[config.mk]
export PLATFORM = asap7
export DESIGN_NAME = player_move
export DESIGN_NICKNAME = d
export VERILOG_FILES = /design/src/rtl/player_move.sv
export SDC_FILE = /design/constraint.sdc
export NUM_CORES = 1
export LEC_CHECK = 0
export BUFFER_PORTS_ARGS = -buffer_cell BUFx2_ASAP7_75t_R
export CORE_ASPECT_RATIO = 2
export CORE_MARGIN = 1.2
export CORE_UTILIZATION = 63
export CORNER = BC
export CTS_CLUSTER_DIAMETER = 40
export DETAILED_ROUTE_END_ITERATION = 10
export GPL_TIMING_DRIVEN = 0
export PLACE_DENSITY_LB_ADDON = 0.12
export SYNTH_ARGS = -nofsm -noshare
export SYNTH_HDL_FRONTEND = slang
export SYNTH_SLANG_ARGS = --single-unit
export TNS_END_PERCENT = 100
[constraint.sdc]
# times in ps, capacitances in fF
create_clock -name clk -period 310 [get_ports clk]
set_input_delay 31 -clock clk [delete_from_list [all_inputs] [get_ports clk]]
set_output_delay 31 -clock clk [all_outputs]
set_load 1 [all_outputs]
[src/rtl/player_move.sv]
// Paddle mover: synchronizes and debounces two buttons, then steps the paddle x
// coordinate left/right on a free-running movement tick, clamped to [X_MIN, X_MAX].
module player_move #(
    parameter int unsigned DEBOUNCE_CYCLES = 16,
    parameter int unsigned MOVE_DIV        = 4,
    parameter int unsigned STEP            = 4,
    parameter int unsigned X_MIN           = 0,
    parameter int unsigned X_MAX           = 540,
    parameter int unsigned X_INIT          = 270
) (
    input  logic        clk,
    input  logic        rst,
    input  logic        ena,
    input  logic        btn_left,
    input  logic        btn_right,
    output logic [11:0] p_x,
    output logic        moving,
    output logic        dir
);

    localparam int unsigned DB_W = (DEBOUNCE_CYCLES > 1) ? $clog2(DEBOUNCE_CYCLES) : 1;
    localparam int unsigned TK_W = (MOVE_DIV > 1) ? $clog2(MOVE_DIV) : 1;

    localparam logic [DB_W-1:0] DB_LAST  = DB_W'(DEBOUNCE_CYCLES - 1);
    localparam logic [TK_W-1:0] TK_LAST  = TK_W'(MOVE_DIV - 1);
    localparam logic [12:0]     STEP_W   = 13'(STEP);
    localparam logic [12:0]     LEFT_LIM = 13'(X_MIN + STEP);
    localparam logic [12:0]     XMAX_W   = 13'(X_MAX);
    localparam logic [11:0]     STEP_P   = 12'(STEP);
    localparam logic [11:0]     XMIN_P   = 12'(X_MIN);
    localparam logic [11:0]     XMAX_P   = 12'(X_MAX);
    localparam logic [11:0]     XINIT_P  = 12'(X_INIT);

    typedef enum logic [1:0] {
        IDLE  = 2'd0,
        LEFT  = 2'd1,
        RIGHT = 2'd2
    } state_t;

    // Bit 0 is the left button, bit 1 the right button throughout.
    logic [1:0]      r_meta;
    logic [1:0]      r_sync;
    logic [1:0]      r_deb;
    logic [DB_W-1:0] r_db_cnt [2];
    logic [TK_W-1:0] r_tick_cnt;
    state_t          r_state;
    logic [11:0]     r_p_x;
    logic            r_dir;
    logic            w_tick;
    logic [12:0]     w_px_ext;

    assign w_tick   = (r_tick_cnt == TK_LAST);
    assign w_px_ext = {1'b0, r_p_x};
    assign p_x      = r_p_x;
    assign dir      = r_dir;
    assign moving   = (r_state != IDLE);

    // Two-flop synchronizer for the raw buttons.
    always_ff @(posedge clk) begin
        if (rst) begin
            r_meta <= 2'b00;
            r_sync <= 2'b00;
        end else begin
            r_meta <= {btn_right, btn_left};
            r_sync <= r_meta;
        end
    end

    // Per-button debouncer: accept a new level after DEBOUNCE_CYCLES disagreeing samples.
    always_ff @(posedge clk) begin
        if (rst) begin
            r_deb <= 2'b00;
            for (int i = 0; i < 2; i++) begin
                r_db_cnt[i] <= '0;
            end
        end else begin
            for (int i = 0; i < 2; i++) begin
                if (r_sync[i] == r_deb[i]) begin
                    r_db_cnt[i] <= '0;
                end else if (r_db_cnt[i] == DB_LAST) begin
                    r_deb[i]    <= r_sync[i];
                    r_db_cnt[i] <= '0;
                end else begin
                    r_db_cnt[i] <= r_db_cnt[i] + DB_W'(1);
                end
            end
        end
    end

    // Free-running movement tick, independent of ena.
    always_ff @(posedge clk) begin
        if (rst) begin
            r_tick_cnt <= '0;
        end else begin
            r_tick_cnt <= w_tick ? '0 : r_tick_cnt + TK_W'(1);
        end
    end

    // Direction FSM and position update; movement uses the pre-edge state.
    always_ff @(posedge clk) begin
        if (rst) begin
            r_state <= IDLE;
            r_dir   <= 1'b0;
            r_p_x   <= XINIT_P;
        end else begin
            if (!ena || (r_deb[0] == r_deb[1])) begin
                r_state <= IDLE;
            end else if (r_deb[0]) begin
                r_state <= LEFT;
                r_dir   <= 1'b0;
            end else begin
                r_state <= RIGHT;
                r_dir   <= 1'b1;
            end

            if (ena && w_tick) begin
                case (r_state)
                    LEFT:    r_p_x <= (w_px_ext < LEFT_LIM) ? XMIN_P : r_p_x - STEP_P;
                    RIGHT:   r_p_x <= ((w_px_ext + STEP_W) > XMAX_W) ? XMAX_P : r_p_x + STEP_P;
                    default: r_p_x <= r_p_x;
                endcase
            end
        end
    end

endmodule

==> results of run 1 <==
[cells in the mapped netlist, types with 2 or more instances]
cell       n  share of area
DFFHQNx1  30           0.34
INVx1     20          0.034
AND3x1    16          0.055
AND2x2    12          0.041
BUFx2      9          0.026
NAND2x1    8          0.027
OA21x2     8          0.032
OR3x1      8          0.027
AND4x1     7          0.028
NOR2x1     6          0.021
XNOR2x2    6          0.038
AND5x1     5          0.023
BUFx6f     5          0.029
OA211x2    5          0.023
XOR2x2     5          0.031
AO21x1     4          0.014
OA31x2     4          0.034
AO211x2    3          0.027
AOI211x1   3          0.021
NAND3x1    3          0.019
OAI21x1    3          0.014
AND4x2     2         0.0091
AO32x2     2          0.010
AOI21x1    2         0.0091
NOR3x1     2          0.013
OR2x2      2         0.0068
OR4x1      2         0.0080
[layer usage]
layer	vias up	wire [um]	GRT usage
M1	703	-	-
M2	911	140	0.124
M3	89	282	0.185
M4	18	32	0.0206
M5	0	16	0.0287
M6	0	0	0
M7	-	0	0
[stage by stage]
stage / area (um^2) / total power, mW / util
final: 29.7 / 0.311 / 0.776
after detailed placement: 28.5 / 0.167 / 0.746
after floorplan: 25.6 / 0.165 / -
after global placement: 28.5 / 0.167 / 0.746
after global routing: 29.7 / 0.315 / 0.776
after CTS: 29.7 / 0.311 / 0.776
[kinds of logic after synthesis]
kind of cell	Yosys count
buffers and inverters	34
other	1
AOI/OAI and AO/OA	37
xor gates and xnor gates	12
DFF	30
and+or+nand+nor	75
[worst max-delay path: stages (launching register included)]
cell      delay [ps]
DFFHQNx1          41
BUFx6f            18
XOR2x1            22
NAND3x1           35
OA31x2            35
AO32x2            20
[power by group]
group | internal [mW] | leakage (nW) | switching, mW
Clock | 0.0891 | 0.984 | 0.0610
Combinational | 0.00603 | 13.8 | 0.00636
Sequential | 0.147 | 4.76 | 0.00200
[registers in the layout (all words and copies together) (netlist names)]
signal and cells:
r_sync 2, p_x 11, dir 1, r_tick_cnt 2
r_state 2, r_meta 2, r_deb 2, r_db_cnt 8
[layout make-up]
type | count | area [um^2]
multi-input combinational | 124 | 14.5
inverter | 20 | 0.875
buffer | 14 | 1.39
sequential | 30 | 8.75
tap | 64 | 1.87
tie | 1 | 0.0437
clock buffer | 7 | 1.04
fill | 204 | 8.59
timing repair buffer | 15 | 1.09
clock inverter | 1 | 0.102
[worst max-delay path by stage]
stage | start | end | cells past startpoint | slack (ps)
2_1_floorplan | p_x[6] | p_x[5] | 5 | 138
3_3_place_gp | r_state[0] | p_x[6] | 5 | 130
3_5_place_dp | r_state[0] | p_x[6] | 5 | 129
4_1_cts | r_state[0] | p_x[6] | 5 | 132
5_1_grt | r_state[0] | p_x[7] | 5 | 125
6_report | r_state[1] | p_x[7] | 5 | 130
==> run metrics, run 1 <==
Rows=32; clk sinks=30; main combinational cell family by area after synthesis=simple AND/OR/NAND/NOR gates; # setup viols final=0; placed cells=268; Worst-Margin Slew=60.0 ps; clk root buf=BUFx2; dpl hpwl=368 um; Reg2Reg Depth=5; Antenna Cells=0; fin crit period=180 ps; final net count=216; Pwr per Cell Area=10,500 nW/um^2; CORE AREA=38.3 um^2; Hold Path Depth=2; Crit. End Element=register; first-pass GRT wire length=784 um; crit path setup slack, layout=130 ps; gpl congestion=0.525; post_cts resized=0; status=finished, final reports clean; Die H=11.4 um; CTS tree=built; IO Count=19; relative slew slack=0.813; RSZ-0062 raised after global routing=no; largest net degree at the start of global routing=12; HP Start=btn_right; Synth Flop Type=DFFHQNx1; Global Route Usage Sum=0.0754; routed wire length per instance=1.71 um; Netlist Area Pre-Place=25.6 um^2; Non-Filler Instances=276; simple-gate share of the synthesized area=0.293; most frequent cells in the layout=DFFHQNx1, BUFx2, INVx1; DRC Markers=0; CP Data Required Time=341 ps; WL final=471 um; worst hold path class=input port to register; Avg Cell Area, Syn=0.135 um^2; H-tree Lvls=2; Post-Place Worst Slack=129 ps; via count of the first global-routing pass=1,725; area grow syn2layout=16.0%; Port Buffers=15; Via density=6.24; postcts setup bufs=0; post-synthesis cell type count=34; adder-cell share of the synthesized area=0; setup_tns=0 ps; DR iter-0 viols=43; hold path endpoint=r_meta[1]; Synthesized Nets=194; FF-to-FF setup slack=130 ps; Initial Utilization=0.668; share of layout cells above drive strength 1=0.415; FMAX=5550 MHz; XOR/XNOR Fraction of Synth Area=0.0758; critical path peak fanout=9; Die Area=78.8 um^2; Die Width=6.91 um; share of the yosys chip area belonging to registers=0.342; Worst-Skew Late Latency=38 ps; Crit Path Class=register to register; CTS buffer count=5; Hold WS=1.93 ps; Slew Viols, Final=0; clock buffer depth=2; CP Data Arrival Time=211 ps; clk slew on worst S/H paths=25 ps; r2r startpoint=r_state[1]; Post-Synthesis Cells=189; Pre-Repair DR Iteration Count=3; CP Launch Type=register; Async SR Flop Fraction=0; Vias=1,721; Compound-Gate Fraction of Synth Area=0.199; Lkg Pwr=19.5 nW; grt total ovfl=0; most common cell after layout, fill and taps aside=DFFHQNx1; worst vdd ir=0.00409 V; cts hold-fix bufs=0; Clock Skews=2.56 ps; Yosys warnings=1; count of state elements after synthesis=30; max-cap viol count=0; FF-to-FF End=p_x[7]; post-route antenna net violation count=0; Final Hold Fails=0; Final Cycle Share=0.581
Power figures use the tool's default switching activity.
==> run 2, diff against run 1 <==
Settings changed: CORE_UTILIZATION 63 to 59.
Clock period 310 ps to 170 ps, I/O delays scaled along.
==> run 2 against run 1 <==
Against the previous run:
- critical path depth grew 1
- worst hold slack lost 0.57 ps
- die area grew 4.9%
- global-route usage grew 0.055 points
- critical endpoint unchanged
- combinational power grew 110%
- largest power group is now registers
- setup slack lost 130 ps
- routed wire length grew 12%
- final cell count grew 8.0%
==> run metrics, run 2 (synthesis results as in run 1) <==
Pre-Repair DR Iteration Count=3; dpl hpwl=363 um; share of layout cells above drive strength 1=0.500; Internal Power=0.381 mW; Flop pwr share=0.552; CP Data Required Time=206 ps; Worst-Margin Slew=50.7 ps; final instance area=32.2 um^2; Vias=1,931; placed cells=270; largest net degree at the start of global routing=11; post-route antenna net violation count=0; Final Cycle Share=0.999; final net count=236; clock buffer depth=2; RSZ-0062 raised after global routing=yes; most frequent cells in the layout=BUFx2, DFFHQNx1, INVx1; fin crit period=170 ps; gpl congestion=0.505; Hold WS=1.36 ps; clk root buf=BUFx2; Crit Path Class=register to register; # setup viols final=0; post-place instance area=28.8 um^2; Die Width=7.06 um; crit path setup slack, layout=0.0899 ps; Global Route Usage Sum=0.0760; Clock Skews=2.73 ps; CP max-delay cell=DFFHQNx1; clk sinks=30; Final Hold Fails=0; worst hold path class=input port to register; worst vdd ir=0.00956 V; DR iter-0 viols=104; H-tree Lvls=2; max reg flops=11; DRC Markers=0; Initial Utilization=0.625; via count of the first global-routing pass=1,782; Via density=6.48; Die H=11.7 um; routed wire length per instance=1.78 um; status=finished, final reports clean; first-pass GRT wire length=804 um; area grow syn2layout=25.8%; CP Data Arrival Time=206 ps; Pwr per Cell Area=15,300 nW/um^2; FF-to-FF setup slack=0.09 ps; Port Buffers=15; critical path peak fanout=6; Non-Filler Instances=298; CTS buffer count=5; CTS tree=built; most common cell after layout, fill and taps aside=BUFx2; post-layout util=0.786; CP peak stage delay=41 ps; setup_tns=0 ps; IO Count=19; CORE AREA=40.9 um^2; Die Area=82.6 um^2; worst-path cell chain=BUFx6f, AND4x2, BUFx3, NAND3x1, AND2x2, AO32x2; clk slew on worst S/H paths=22 ps; NetSw=0.112 mW; WL final=529 um; Lkg Pwr=22.6 nW; Combinational Power Share=0.053; Antenna Cells=0; max-cap viol count=0; grt total ovfl=0; FMAX=5890 MHz; Overall Power=0.493 mW; Crit. End Element=register; Post-Place Worst Slack=-10.9 ps; CP Launch Type=register; Worst-Skew Late Latency=37 ps; switching share of power=0.227; relative slew slack=0.841; Clk network pwr share=0.395; Slew Viols, Final=0; Rows=33
==> run 2: cell types whose count changed in the layout (fill, tap and decap cells not counted), sizes merged <==
cell | previous run | this run
INV | 21 | 20
BUF | 36 | 57
==> run 2: power groups by stage <==
stage,Clock [mW],Sequential [mW],Combinational (mW)
finish,0.195,0.272,0.0259
global route,0.202,0.272,0.0270
detailed placement,0,0.282,0.0225
floorplan,0,0.282,0.0193
CTS,0.196,0.272,0.0253
global placement,0,0.282,0.0222
==> run 2: layer usage <==
layer	routed length [um]	vias to the layer above	part of all wire	track usage
M7	0	-	0	0
M3	311	128	0.59	0.189
M6	0	0	0	0
M5	14	0	0.026	0.0239
M2	160	1039	0.30	0.128
M1	-	742	-	-
M4	43	22	0.081	0.0202
==> run 2: what timing repair did <==
item | CTS | global route
hold buffers | 4 | 0
resized for setup | 4 | 7
setup buffers | 9 | 7
setup endpoints to repair | 6 | 8
gates cloned | 0 | 0
hold endpoints to repair | 6 | 0
pin swaps | 3 | 10
==> run 2: final timing paths <==
| check | startpoint | endpoint | depth (start not counted) |
|---|---|---|---|
| min reg2reg | r_meta[1] | r_sync[1] | 1 |
| min | btn_left | r_meta[0] | 3 |
| max | p_x[5] | p_x[7] | 6 |
| max reg2reg | p_x[5] | p_x[7] | 6 |
==> run 2: area by class of cell <==
| cell class | instances | area [um^2] |
|---|---|---|
| multi-input cells | 124 | 15.3 |
| repair buffers | 35 | 3.02 |
| clock buffers | 8 | 0.787 |
| plain buffers | 14 | 1.43 |
| inverters | 20 | 0.889 |
| well taps | 66 | 1.92 |
| fillers | 195 | 8.73 |
| flip-flops and latches | 30 | 8.78 |
| tie cells | 1 | 0.0437 |
==> run 2: worst max-delay path: cells and delay by family (launching register included) <==
family / cells / cell delay [ps]
compound gates: 1 / 27
buf+inv: 2 / 32
flops: 1 / 41
simple gates: 3 / 67
==> run 3, diff against run 2 <==
Settings changed: CORE_UTILIZATION 59 to 61, CTS_BUF_LIST set to BUFx4_ASAP7_75t_R, SETUP_SLACK_MARGIN set to 50.0.
==> run 3 against run 2 <==
Against the previous run:
- the flow now finishes with violations (setup timing)
- combinational power rose by 11%
- sequential power about the same
- global-route usage rose by 0.69 points
- core utilization is 5.9 points higher
- first-iteration DRC count is 77% lower
- die area down 2.4%
- routed wire length rose by 3.0%
- non-clock buffer count grew 12
- largest cell class unchanged
==> run metrics, run 3 (synthesis results as in run 1) <==
status=finished, violations left; failing checks=setup timing; DR iter-0 viols=24; Via density=6.23; via count of the first global-routing pass=1,847; gpl congestion=0.522; Die Area=80.6 um^2; CTS tree=built; FMAX=5880 MHz; IO Count=19; clk root buf=BUFx4; Initial Utilization=0.633; FF-to-FF setup slack=-0.007 ps; Final Hold Fails=0; Die H=11.6 um; clk slew on worst S/H paths=16 ps; setup_tns=-0.00674 ps; worst vdd ir=0.00731 V; CP Launch Type=register; Reg2Reg Depth=6; CP Data Required Time=203 ps; crit path setup slack, layout=-0.00674 ps; Clk network pwr share=0.368; placed cells=270; area grow syn2layout=33.6%; Crit. End Element=register; critical path peak fanout=8; # setup viols final=1; post-route antenna net violation count=0; DRC Markers=0; Final Cycle Share=1.00; CORE AREA=40.4 um^2; Pre-Repair DR Iteration Count=6; CP peak stage delay=41 ps; Non-Filler Instances=311; Combinational Power Share=0.060; Worst-Margin Slew=47.0 ps; CP Data Arrival Time=203 ps; clk sinks=30; fillcell total=183; r2r startpoint=r_state[0]; fin crit period=170 ps; routed wire length per instance=1.75 um; Pwr per Cell Area=14,000 nW/um^2; Hold Path Depth=2; relative slew slack=0.853; hold path endpoint=r_state[0]; Lkg Pwr=26.8 nW; Clock Skews=2.52 ps; Internal Power=0.360 mW; most frequent CP cell=BUFx6f; max reg flops=11; FF-to-FF End=p_x[9]; RSZ-0062 raised after global routing=yes; dpl hpwl=353 um; Overall Power=0.478 mW; Port Buffers=15; HP Start=ena; worst hold path class=input port to register; Antenna Cells=0; switching share of power=0.246; CTS buffer count=5; first-pass GRT wire length=864 um; Global Route Usage Sum=0.0829; post-layout util=0.846; most frequent cells in the layout=BUFx3, DFFHQNx1, AND3x1; NetSw=0.117 mW; Die Width=6.98 um; most common cell after layout, fill and taps aside=BUFx3; Vias=1,937; max-cap viol count=0; Flop pwr share=0.572; worst-path cell chain=BUFx6f, XOR2x1, AND3x1, BUFx6f, AND4x1, OA31x2; Slew Viols, Final=0; share of layout cells above drive strength 1=0.567; final net count=249; Worst-Skew Late Latency=41 ps; clock buffer depth=2; CP max-delay cell=DFFHQNx1; largest net degree at the start of global routing=12; grt total ovfl=0; H-tree Lvls=2; Crit Path Class=register to register; WL final=545 um; Post-Place Worst Slack=-12.1 ps; Rows=33
[run 3: per-layer routing]
| layer | routed length, um | track usage |
|---|---|---|
| M3 | 324 | 0.202 |
| M6 | 0 | 0 |
| M5 | 17 | 0.0248 |
| M4 | 32 | 0.0209 |
| M2 | 171 | 0.146 |
| M7 | 0 | 0 |
[run 3: through the flow]
step | hold WS, ps | cell area [um^2]
after CTS | 1.10 | 33.1
after floorplan | 19.2 | 25.8
after global routing | 0.584 | 34.2
final | 1.02 | 34.2
after global placement | 30.8 | 28.8
after detailed placement | 31.0 | 28.8
[run 3: critical path: cells and delay by family (launching register included)]
kind / cells / cell delay [ps]
AOI/OAI and AO/OA: 1 / 20
xor gates and xnor gates: 1 / 22
buffers and inverters: 2 / 32
DFF: 1 / 41
and+or+nand+nor: 2 / 46
[run 3: layout make-up]
type	count	area, um^2	share of cell area
Multi-Input combinational cell	125	15.3	0.449
Sequential cell	30	8.82	0.258
Timing Repair Buffer	47	4.49	0.131
Tap cell	66	1.92	0.0563
Buffer	14	1.71	0.0499
Inverter	20	1.15	0.0337
Clock buffer	5	0.510	0.0149
Clock inverter	3	0.190	0.00555
Tie cell	1	0.0437	0.00128
[run 3: how the worst max path moves through the flow]
stage,from,end,slack [ps]
6_report,r_state[0],p_x[9],-0.007
4_1_cts,r_state[1],p_x[9],2
5_1_grt,r_state[0],p_x[9],-3
2_1_floorplan,r_state[0],p_x[5],-2
3_5_place_dp,r_state[0],p_x[6],-12
3_3_place_gp,r_state[0],p_x[6],-12
[run 3: timing repair]
action | in CTS | in global routing
gates resized for setup | 29 | 28
gates cloned | 1 | 1
pin swaps | 11 | 1
hold buffers | 5 | 0
setup endpoints to repair | 29 | 27
setup buffers | 22 | 4
hold endpoints to repair | 6 | 0
[run 3: power by group through the flow]
stage	Clock, mW	Sequential [mW]	Combinational, mW
after CTS	0.175	0.273	0.0282
after global routing	0.184	0.273	0.0297
after floorplan	0	0.282	0.0199
after detailed placement	0	0.282	0.0232
after global placement	0	0.282	0.0229
final	0.176	0.273	0.0288
